==> src/rtl/alu_share_ctrl.sv <==
// -----------------------------------------------------------------------------
// alu_share_ctrl
//
// Shares one combinational ALU (add/sub/mul/div, 3-bit operands, 8-bit result)
// between two requesters. Requests are granted round-robin, the chosen
// operation is held on the ALU inputs for a per-opcode number of execute
// cycles, the ALU result is captured, and it is returned to the owning
// requester over a valid/ready response channel.
//
// Parameters:
//   MUL_CYCLES  execute cycles for op 2'b10 (1..15)
//   DIV_CYCLES  execute cycles for op 2'b11 (1..15)
//
// Ports:
//   clk, rst            clock (rising edge), asynchronous active-high reset
//   req_valid[1:0]      per-requester request valid
//   req_ready[1:0]      per-requester request accept (one-hot or zero)
//   req_op0/1, req_a0/1, req_b0/1   request opcode and operands
//   rsp_valid[1:0]      response valid to the owning requester
//   rsp_ready[1:0]      per-requester response accept
//   rsp_data[7:0]       captured result, qualified by rsp_valid
//   alu_op, alu_a, alu_b  drive the shared ALU
//   alu_result[7:0]     combinational ALU output
//   busy                high while an operation is executing or responding
// -----------------------------------------------------------------------------
module alu_share_ctrl #(
    parameter int MUL_CYCLES = 2,
    parameter int DIV_CYCLES = 4
) (
    input  logic       clk,
    input  logic       rst,
    input  logic [1:0] req_valid,
    output logic [1:0] req_ready,
    input  logic [1:0] req_op0,
    input  logic [1:0] req_op1,
    input  logic [2:0] req_a0,
    input  logic [2:0] req_a1,
    input  logic [2:0] req_b0,
    input  logic [2:0] req_b1,
    output logic [1:0] rsp_valid,
    input  logic [1:0] rsp_ready,
    output logic [7:0] rsp_data,
    output logic [1:0] alu_op,
    output logic [2:0] alu_a,
    output logic [2:0] alu_b,
    input  logic [7:0] alu_result,
    output logic       busy
);

    typedef enum logic [1:0] {
        IDLE = 2'd0,
        EXEC = 2'd1,
        RESP = 2'd2
    } state_t;

    localparam logic [3:0] MUL_CNT = 4'(MUL_CYCLES);
    localparam logic [3:0] DIV_CNT = 4'(DIV_CYCLES);

    state_t     state;
    logic       ptr;       // requester that wins when both are valid
    logic       owner;     // requester being served
    logic [1:0] op_r;
    logic [2:0] a_r;
    logic [2:0] b_r;
    logic [3:0] cnt;       // remaining execute cycles, including the current one
    logic [7:0] result;

    logic [1:0] grant;
    logic       grant_id;
    logic [1:0] sel_op;
    logic [2:0] sel_a;
    logic [2:0] sel_b;

    // Grant decode. Gated by rst so req_ready reads zero while reset is held,
    // even if requesters are already asserting valid.
    // NOTE: every signal assigned in always_comb gets a default first so no
    // path leaves it unassigned, which would otherwise infer a latch.
    always_comb begin
        grant    = 2'b00;
        grant_id = ptr;
        if (state == IDLE && !rst) begin
            case (req_valid)
                2'b01: begin grant = 2'b01; grant_id = 1'b0; end
                2'b10: begin grant = 2'b10; grant_id = 1'b1; end
                2'b11: begin grant = ptr ? 2'b10 : 2'b01; grant_id = ptr; end
                default: ;
            endcase
        end
    end

    assign sel_op = grant_id ? req_op1 : req_op0;
    assign sel_a  = grant_id ? req_a1  : req_a0;
    assign sel_b  = grant_id ? req_b1  : req_b0;

    function automatic logic [3:0] exec_cycles(input logic [1:0] op);
        case (op)
            2'b10:   return MUL_CNT;
            2'b11:   return DIV_CNT;
            default: return 4'd1;
        endcase
    endfunction

    // NOTE: sequential state uses non-blocking assignments so every register
    // samples pre-edge values regardless of statement order.
    // NOTE: the datapath registers are reset as well because they drive
    // alu_*/rsp_data directly and those outputs must read zero after reset.
    always_ff @(posedge clk or posedge rst) begin
        if (rst) begin
            state  <= IDLE;
            ptr    <= 1'b0;
            owner  <= 1'b0;
            op_r   <= 2'b00;
            a_r    <= 3'b000;
            b_r    <= 3'b000;
            cnt    <= 4'd0;
            result <= 8'h00;
        end else begin
            case (state)
                IDLE: begin
                    if ((req_valid & grant) != 2'b00) begin
                        op_r  <= sel_op;
                        a_r   <= sel_a;
                        b_r   <= sel_b;
                        owner <= grant_id;
                        ptr   <= ~grant_id;
                        cnt   <= exec_cycles(sel_op);
                        state <= EXEC;
                    end
                end
                EXEC: begin
                    cnt <= cnt - 4'd1;
                    if (cnt == 4'd1) begin
                        result <= alu_result;
                        state  <= RESP;
                    end
                end
                RESP: begin
                    // Only the owner's rsp_ready matters; no accept happens
                    // in this cycle because req_ready is zero outside IDLE.
                    if (rsp_ready[owner]) begin
                        state <= IDLE;
                    end
                end
                default: state <= IDLE;
            endcase
        end
    end

    assign req_ready = grant;
    assign rsp_valid = (state == RESP) ? (owner ? 2'b10 : 2'b01) : 2'b00;
    assign rsp_data  = result;
    assign alu_op    = op_r;
    assign alu_a     = a_r;
    assign alu_b     = b_r;
    assign busy      = (state != IDLE);

endmodule

==> config.mk <==
export PLATFORM = asap7
export DESIGN_NAME = alu_share_ctrl
export DESIGN_NICKNAME = d
export VERILOG_FILES = /design/src/rtl/alu_share_ctrl.sv
export SDC_FILE = /design/constraint.sdc
export NUM_CORES = 1
export LEC_CHECK = 0
export BUFFER_PORTS_ARGS = -buffer_cell BUFx2_ASAP7_75t_R
export CAP_MARGIN = 0
export CELL_PAD_IN_SITES_DETAIL_PLACEMENT = 1
export CELL_PAD_IN_SITES_GLOBAL_PLACEMENT = 1
export CORE_MARGIN = 2
export CORE_UTILIZATION = 40
export CORNER = WC
export DETAILED_ROUTE_END_ITERATION = 8
export HOLD_SLACK_MARGIN = 8.0
export PLACE_DENSITY_LB_ADDON = 0.1
export SKIP_LAST_GASP = 1
export SLEW_MARGIN = 20
export SYNTH_ARGS = -nofsm -noshare
export SYNTH_HDL_FRONTEND = slang
export SYNTH_SLANG_ARGS = --single-unit
export TNS_END_PERCENT = 50
==> constraint.sdc <==
# times in ps, capacitances in fF
create_clock -name clk -period 441 [get_ports clk]
set_input_delay 66.15 -clock clk [delete_from_list [all_inputs] [get_ports clk]]
set_output_delay 66.15 -clock clk [all_outputs]
set_load 10 [all_outputs]
# Word-level counts from Yosys, hierarchy flattened
# Cells that the tools add are included.
[op_classes]
add_sub_neg = 1
magnitude_cmp = 1
n_eq_ne = 11
mux = 19
n_bitwise = 2
reduce_logical = 10
[ops]
columns = ["operator", "count"]
rows = [
  ["$mux W2", 8],
  ["$pmux W2 S3", 2],
  ["$eq A2 B2 Y1 const B", 5],
  ["$pmux W4 S2", 1],
  ["$mux W3", 2],
  ["$pmux W3 S2", 1],
  ["$reduce_and A2 Y1", 3],
  ["$reduce_bool A2 Y1", 3],
  ["$eq A2 B1 Y1 const B", 2],
  ["$eq A4 B1 Y1 const B", 1],
  ["$mux W4", 1],
  ["$ne A2 B2 Y1 const B", 2],
  ["$sub A4 B1 Y4 const B", 1],
  ["$mux W1", 3],
  ["$reduce_and A3 Y1", 1],
  ["$and A2 B2 Y2", 1],
  ["$logic_not A2 Y1", 1],
  ["$lt A1 B2 Y1 const B", 1],
  ["$ne A2 B1 Y1 const B", 1],
  ["$pmux W1 S2", 1],
  ["$logic_and A1 B1 Y1", 1],
  ["$logic_not A1 Y1", 1],
  ["$not A1 Y1", 1],
]
[totals]
ff_bits = 24
in_bits = 30
output_inout_bits = 21
elab_cells = 52

# Longest topological paths before layout
# Gate-level depths: netlist of run 1.
[logic_depth]
depth_word = 8
mapped_depth = 6
mapped_depth_nobuf = 6

# Worst setup path after synthesis of run 1
# OpenSTA, ideal clock, no wires.
[synth_path]
path_type = "register -> register"
start = "register state[1]"
end = "register op_r[1] (netlist: alu_op[1])"
arrival_time_ps = 378.6
required_time_ps = 406.3
path_slack_ps = 27.7
stages_incl_launch_ff = 7
n_path_buf = 0
synth_period_minus_slack_ps = 413.3
cell_sequence = "DFFASRHQNx1 -> AND2x4 -> INVx2 -> OA31x2 -> OAI21x1 -> AOI21x1 -> AO21x1"
[synth_via]
elab_chain_len = 6
word_cells_on_any_way = 8
cone_classes = "mux (3); bitwise (1); reduce/logical (4)"
[synth_lines]
columns = ["item", "line", "rtl"]
rows = [
  ["from (decl)", "59", "state_t state;"],
  ["from (signal assigned)", "109", "state <= IDLE;"],
  ["from (signal assigned)", "127", "state <= EXEC;"],
  ["from (signal assigned)", "134", "state <= RESP;"],
  ["$logic_not A2 Y1 (*)", "81, 118", ""],
  ["$logic_and A1 B1 Y1", "81", "if (state == IDLE && !rst) begin"],
  ["$mux W2", "81", ""],
  ["$and A2 B2 Y2", "120", "if ((req_valid & grant) != 2'b00) begin"],
  ["$reduce_bool A2 Y1", "120", ""],
  ["$reduce_and A2 Y1 (no source line)", "--", ""],
  ["to (signal assigned)", "121", "op_r <= sel_op;"],
  ["to (decl)", "62", "logic [1:0] op_r;"],
]
# Every way passes the cells marked *; elsewhere a longest branch is shown, timed or not.
# A chain may end at the register's enable or synchronous reset.

# Worst setup path after layout of run 1
[layout_path]
start = "register state[0]"
end = "output port req_ready[1]"
[layout_via]
elab_chain_len = 3
[layout_lines]
columns = ["item", "line", "rtl"]
rows = [
  ["$logic_not A2 Y1", "81", ""],
  ["$logic_and A1 B1 Y1", "81", ""],
  ["$mux W2", "81", ""],
  ["to (decl)", "33", "output logic [1:0] req_ready,"],
]
# No other way between the ends.

==> flow_summary.json, run 1 <==
{
  "powerDensity_nw_per_um2": 14100,
  "place.gp.congestion": 0.543,
  "cts_root_buf": "BUFx2",
  "htreeDepth": 1,
  "finalCriticalPeriod_ps": 430,
  "critPathLaunchType": "flop",
  "avgSynthCellArea_um2": 0.134,
  "rrSetupSlack_ps": 31,
  "rr_worst_depth": 6,
  "utilization_pct": 57.6,
  "cp-startpoint": "state[0]",
  "synth_top_area_cell": "DFFASRHQNx1",
  "endpoint": "req_ready[1]",
  "synth.top_cells.by_count": "INVx1, DFFASRHQNx1, OA21x2",
  "ios": 51,
  "ant_nets": 0,
  "synth_area_leaders": "DFFASRHQNx1, OA21x2, OA211x2, INVx1, AO21x1",
  "dieHeight_um": 11.2,
  "synth_most_common_cell": "INVx1",
  "cp.required_ps": 375,
  "max_freq_mhz": 2320,
  "rsz0062_at_grt": "true",
  "syn-instance-count": 153,
  "cts_buffer_depth": 2,
  "yosysWarnings": 1,
  "layout_setup_ws_ps": 10.6,
  "peakVddDrop_uv": 2340,
  "r2r_start": "state[0]",
  "post_dp_cell_area_um2": 26.2,
  "crit_arrival_ps": 364,
  "postSynth.asyncResetShare_pct": 100,
  "fin_crit_sh_pct": 97.6,
  "worst_pin_slew_ps": 114,
  "ys_seq_area_share_pct": 44.3,
  "status": "completed",
  "grt_pass1_vias": 1597,
  "finalWirelength_um": 510,
  "die-area_um2": 125,
  "holdCritPathClass": "in -> reg",
  "syn_area_um2": 20.5,
  "grt_max_degree": 15,
  "antenna_cells": 0,
  "coreArea_um2": 47.7,
  "cts_tree": "done",
  "dp.cells": 272,
  "grt_usage_pct": 5.08,
  "cp-end-kind": "output port",
  "final_cells": 288,
  "drc": 0,
  "dp_hpwl_um": 424,
  "fin_area_um2": 27.5,
  "first_pass_iters": 2,
  "hold_viol": 0,
  "syn2layout_area_growth_pct": 34.1,
  "clock_skew_ps": 7.06,
  "path_max_fanout": 5,
  "nets": 269,
  "fillCellCount": 388,
  "max-cap-violations": 0,
  "routedWlPerCell_um": 1.77,
  "io_buffer_count": 50,
  "clock_latency_ps": 74,
  "synth_seq_cells": 24,
  "drt_iter0_drc": 51,
  "synth_cell_type_count": 28,
  "via_per_inst": 5.66,
  "regToRegEndpoint": "state[1]",
  "drive_above_1_share_pct": 48.7,
  "synthFlopType": "DFFASRHQNx1",
  "cts_buffers": 3,
  "dp_slack_ps": 49.0,
  "grt_overflow": 0,
  "rows": 25,
  "num_vias": 1631,
  "initial_core_util_pct": 43.0,
  "holdPathStages": 2,
  "die_w_um": 11.2,
  "clk_pin_slew_ps": 66,
  "slew_headroom_pct": 64.4,
  "netlist.area_leader.share_pct": 44.3,
  "setup_viol": 0,
  "crit_type": "reg -> out",
  "slew_violations": 0,
  "grt_pass1_wl_um": 813,
  "cts.sinks": 24,
  "leakage_nw": 255
}
==> worst max-delay path, stage by stage (launching register included) <==
cell and delay, ps:
DFFASRHQNx1 112, AND2x4 44, AND2x2 34, OA211x2 61, BUFx6f 38
==> where the power goes <==
part           internal [mW]  switching [mW]
Sequential            0.0902          0.0134
Clock                0.00636          0.0159
Combinational          0.103           0.160
Total                  0.199           0.189
==> layout make-up <==
type                       count  area, um2  share of cell area, %
tap                           50       1.46                   5.30
tie                           24       1.05                   3.82
multi-input combinational     87       9.23                   33.5
sequential                    24       9.10                   33.1
clock buffer                   3      0.219                  0.795
timing repair buffer          66       4.91                   17.9
clock inverter                 1     0.0729                  0.265
inverter                      33       1.47                   5.35
==> layout by cell type (no fill, tap or decap), types with 2 or more instances in the layout <==
| cell | count |
|---|---|
| AO21x1 | 15 |
| AO222x2 | 2 |
| OA21x2 | 16 |
| OR3x1 | 2 |
| TIEHIx1 | 24 |
| AOI21x1 | 3 |
| OR2x2 | 5 |
| INVx2 | 2 |
| BUFx3 | 2 |
| BUFx2 | 66 |
| AND3x1 | 5 |
| DFFASRHQNx1 | 24 |
| OR4x1 | 2 |
| INVx1 | 31 |
| OA211x2 | 12 |
| NAND2x1 | 4 |
| AND2x2 | 5 |
| NOR2x1 | 3 |
| OAI21x1 | 5 |
==> flip-flops by register name, summed over array words and instances (netlist names) <==
name	flops
alu_a	3
alu_b	3
alu_op	2
cnt	4
owner	1
ptr	1
rsp_data	8
state	2
==> worst min path at each step <==
stage | from | to | slack, ps
detailed placement | owner | owner | 88
floorplan | rst | alu_a[0] | 81
global placement | owner | owner | 88
CTS | alu_result[4] | rsp_data[4] | 10
finish | alu_result[0] | rsp_data[0] | 13
global route | alu_result[0] | rsp_data[0] | 8
==> per-layer routing <==
layer  GRT usage (%)  wire length [um]
M7                 0                 0
M6                 0                 0
M5              2.62                43
M4              2.64                47
M3              9.81               235
M2              9.78               184
==> cell families after synthesis <==
logic type             synth area share [%]
XOR/XNOR                              0.782
AND/OR/NAND/NOR                        12.4
AO/OA/AOI/OAI                          31.8
flip-flops                             44.3
other                                 0.213
buffers and inverters                  10.4
==> per-stage QoR <==
stage	setup TNS [ps]	hold slack [ps]	power, mW
floorplan	0	80.8	0.325
global placement	0	88.4	0.360
detailed placement	0	88.2	0.364
CTS	0	10.2	0.388
global route	-6.05	7.98	0.404
finish	0	13.5	0.388
==> what timing repair did <==
item,in CTS,in global routing
gates resized for setup,3,2
cloned,0,0
hold buffers,1,7
setup buffers,2,2
pin swaps,0,2
endpoints found under the setup margin,2,4
hold endpoints to repair,4,7
Note: power is estimated with default switching activity, not from simulation.
==> inputs of run 2 (changes only) <==
CTS_CLUSTER_DIAMETER = 25   (was unset)
MAX_ROUTING_LAYER = M5   (was unset)
==> run 2 against run 1 <==
Flip-flop and latch count unchanged; sequential power about the same; largest power group unchanged; global-route usage increased by 1.5 points.
==> flow_summary.json, run 2 (synthesized netlist as in run 1, its figures left out) <==
{
  "crit_type": "reg -> out",
  "cts_buffer_depth": 2,
  "io_buffer_count": 50,
  "peakVddDrop_uv": 2310,
  "grt_overflow": 0,
  "via_per_inst": 5.65,
  "drive_above_1_share_pct": 49.2,
  "num_vias": 1639,
  "leakage_nw": 258,
  "slew_violations": 0,
  "fin_hold_ws_ps": 15.1,
  "critPathLaunchType": "flop",
  "finalCriticalPeriod_ps": 432,
  "crit_arrival_ps": 366,
  "die_w_um": 11.2,
  "initial_core_util_pct": 43.0,
  "nets": 271,
  "rrSetupSlack_ps": 32,
  "hold-path-endpoint": "state[1]",
  "worst_pin_slew_ps": 112,
  "coreArea_um2": 47.7,
  "layout_commonest_cell": "BUFx2",
  "status": "completed",
  "tns_ps": 0,
  "r2r_start": "state[0]",
  "power_mw": 0.392,
  "holdPathStages": 4,
  "largest_reg_flops": 8,
  "post_dp_cell_area_um2": 26.2,
  "cts_buffers": 3,
  "slew_headroom_pct": 65.0,
  "setup_viol": 0,
  "place.gp.congestion": 0.600,
  "hold_start": "rsp_ready[0]",
  "rr_worst_depth": 6,
  "routedWlPerCell_um": 1.79,
  "rows": 25,
  "regArea_um2": 9.10,
  "rsz0062_at_grt": "true",
  "holdCritPathClass": "in -> reg",
  "cp.required_ps": 375,
  "layout_common_cells": "BUFx2, INVx1, DFFASRHQNx1, TIEHIx1, OA21x2",
  "clk_pin_slew_ps": 67,
  "finalWirelength_um": 519,
  "multi_input_area_um2": 9.29,
  "fin_area_um2": 27.7,
  "drt_iter0_drc": 45,
  "die-area_um2": 125,
  "grt_pass1_vias": 1619,
  "cts_root_buf": "BUFx2",
  "fin_crit_sh_pct": 97.9,
  "clock_skew_ps": 7.23,
  "max-cap-violations": 0,
  "powerDensity_nw_per_um2": 14100,
  "cp-end-kind": "output port",
  "hold_viol": 0,
  "grt_usage_pct": 6.61,
  "grt_pass1_wl_um": 809,
  "htreeDepth": 1,
  "ant_nets": 0,
  "grt_max_degree": 15,
  "regToRegEndpoint": "state[1]",
  "utilization_pct": 58.0,
  "cp-startpoint": "state[1]",
  "syn2layout_area_growth_pct": 35.1,
  "dieHeight_um": 11.2,
  "path_max_fanout": 3,
  "cts_tree": "done",
  "cts.sinks": 24,
  "drc": 0,
  "ios": 51,
  "dp_hpwl_um": 425,
  "max_freq_mhz": 2320,
  "fillCellCount": 398,
  "antenna_cells": 0,
  "clock_latency_ps": 75,
  "first_pass_iters": 2
}
[run 2: repair_timing]
item,4_1_cts,5_1_grt
endpoints found under the setup margin,2,4
cloned,0,0
endpoints found under the hold margin,4,8
gates resized for setup,3,3
pin swaps,0,2
hold buffers,1,8
setup buffers,2,3
[run 2: worst max-delay path by stage]
stage	endpoint	slack, ps
5_1_grt	rsp_valid[0]	-6
3_3_place_gp	state[1]	53
3_5_place_dp	state[1]	44
2_1_floorplan	alu_op[1]	28
4_1_cts	req_ready[1]	0.9
6_report	rsp_valid[0]	9
[run 2: metal layers]
metal  part of all wire (%)  track usage (%)  wire length (um)
M5                      8.3             2.72                43
M4                      8.7             2.51                45
M6                        0                -                 0
M3                       46             9.94               240
M7                        0                -                 0
M2                       36             9.75               189
[run 2: power breakdown]
group | internal (mW) | switching, mW
logic | 0.104 | 0.161
clock network | 0.00636 | 0.0161
registers | 0.0902 | 0.0135
total | 0.201 | 0.191
[run 2: cell type report]
class	count	share of cell area (%)
Timing Repair Buffer	68	18.3
Clock inverter	1	0.263
Multi-Input combinational cell	87	33.5
Tap cell	50	5.26
Inverter	33	5.31
Tie cell	24	3.79
Sequential cell	24	32.8
Clock buffer	3	0.789
[run 2: worst max-delay path, cell delays in order (launching register included)]
cell	delay [ps]
DFFASRHQNx1	111
BUFx2	44
INVx1	23
AND3x1	47
BUFx2	64
[run 2: stage by stage]
| stage | setup WS [ps] | cells |
|---|---|---|
| after global placement | 52.7 | 272 |
| after floorplan | 27.7 | 176 |
| after CTS | 0.871 | 279 |
| after global routing | -5.66 | 290 |
| after detailed placement | 44.2 | 272 |
| final | 9.11 | 290 |
==> inputs of run 3 (changes only) <==
CAP_MARGIN = 20   (was 0)
SETUP_SLACK_MARGIN = 10.0   (was unset)
==> run 3 against run 2 <==
Clock power hardly changed; die area is the same; clock skew is 0.12 ps lower; final area increased by 0.95%; highest routed layer unchanged; core utilization grew 0.55 points; global-route usage hardly changed.
==> flow_summary.json, run 3 (synthesized netlist as in run 1, its figures left out) <==
{
  "peakVddDrop_uv": 2320,
  "hold_viol": 0,
  "powerDensity_nw_per_um2": 14100,
  "cts_tree": "done",
  "critPathLaunchType": "flop",
  "finalWirelength_um": 517,
  "nets": 272,
  "finalCriticalPeriod_ps": 423,
  "crit_arrival_ps": 356,
  "leakage_nw": 270,
  "slew_violations": 0,
  "worst_pin_slew_ps": 112,
  "ant_nets": 0,
  "die-area_um2": 125,
  "dieHeight_um": 11.2,
  "hold_start": "rsp_ready[0]",
  "io_buffer_count": 50,
  "drt_iter0_drc": 39,
  "clk_pin_slew_ps": 67,
  "grt_usage_pct": 6.60,
  "grt_overflow": 0,
  "routedWlPerCell_um": 1.78,
  "final_cells": 291,
  "ios": 51,
  "cp-end-kind": "output port",
  "p_clk_share_pct": 5.7,
  "coreArea_um2": 47.7,
  "internal_power_mw": 0.203,
  "max-cap-violations": 0,
  "fin_area_um2": 28.0,
  "via_per_inst": 5.73,
  "cp.required_ps": 375,
  "place.gp.congestion": 0.600,
  "dp.cells": 272,
  "grt_max_degree": 15,
  "cts_root_buf": "BUFx2",
  "rrSetupSlack_ps": 32,
  "p_sw_mw": 0.191,
  "initial_core_util_pct": 43.0,
  "die_w_um": 11.2,
  "slew_headroom_pct": 64.9,
  "htreeDepth": 1,
  "cts_buffer_depth": 2,
  "grt_pass1_vias": 1625,
  "power_frac_seq_pct": 26.3,
  "antenna_cells": 0,
  "cts.sinks": 24,
  "drive_above_1_share_pct": 49.4,
  "first_pass_iters": 4,
  "fin_crit_sh_pct": 95.8,
  "dp_hpwl_um": 425,
  "post_dp_cell_area_um2": 26.2,
  "clock_latency_ps": 75,
  "num_vias": 1666,
  "rows": 25,
  "rsz0062_at_grt": "true",
  "status": "completed",
  "largest_reg_flops": 8,
  "combPwrFrac_pct": 68.0,
  "fin_hold_ws_ps": 15.3,
  "p_sw_share_pct": 48.5,
  "path_max_fanout": 5,
  "tns_ps": 0,
  "cts_buffers": 3,
  "cp-startpoint": "state[1]",
  "holdCritPathClass": "in -> reg",
  "crit_type": "reg -> out",
  "setup_viol": 0,
  "syn2layout_area_growth_pct": 36.4,
  "grt_pass1_wl_um": 809,
  "layout_commonest_cell": "BUFx2",
  "layout_common_cells": "BUFx2, INVx1, DFFASRHQNx1, TIEHIx1, OA21x2",
  "r2r_start": "state[0]",
  "drc": 0,
  "clock_skew_ps": 7.11,
  "max_freq_mhz": 2370
}
==> run 3: what timing repair did <==
item | CTS | global route
hold endpoints to repair | 4 | 8
endpoints found under the setup margin | 2 | 4
pin swaps | 2 | 2
hold buffers | 1 | 8
setup buffers | 4 | 2
gates resized for setup | 4 | 9
==> run 3: worst paths after layout <==
path	endpoint	depth (start not counted)
max	req_ready[1]	4
min	state[1]	4
max reg2reg	state[1]	6
min reg2reg	owner	1
max in group asynchronous	alu_op[1]	4
min in group asynchronous	ptr	3
==> run 3: power groups by stage <==
stage                     clock, mW  sequential, mW  combinational (mW)
after CTS                    0.0231           0.104               0.264
after detailed placement          0           0.107               0.257
after floorplan                   0           0.105               0.220
after global placement            0           0.106               0.254
final                        0.0224           0.104               0.268
after global routing         0.0243           0.105               0.280
==> run 3: worst max-delay path, stage by stage, from the launching register on <==
cell,delay (ps)
DFFASRHQNx1,112
AND2x4,44
AND2x4,29
OA211x2,57
BUFx6f,38
==> run 3: final cells by class <==
type                       count  area (um2)
inverter                      33        1.47
fill                         397        19.8
clock inverter                 1      0.0729
tap                           50        1.46
tie                           24        1.05
multi-input combinational     87        9.29
timing repair buffer          69        5.32
clock buffer                   3       0.219
sequential                    24        9.10
==> run 3: metal layers <==
layer  track usage (%)  up-vias  wire, um
M1                   -      663         -
M2                9.69      893       187
M3                9.96       78       238
M4                2.51       32        47
M5                2.72        0        43
M6                   -        0         0
M7                   -        -         0
==> run 3: through the flow <==
step           util (%)  power [mW]  setup slack [ps]
2_1_floorplan         -       0.325              27.7
3_5_place_dp       55.0       0.364              44.2
4_1_cts            56.5       0.391              4.11
5_1_grt            58.6       0.409              6.82
6_report           58.6       0.394              18.4
3_3_place_gp       55.0       0.360              52.7
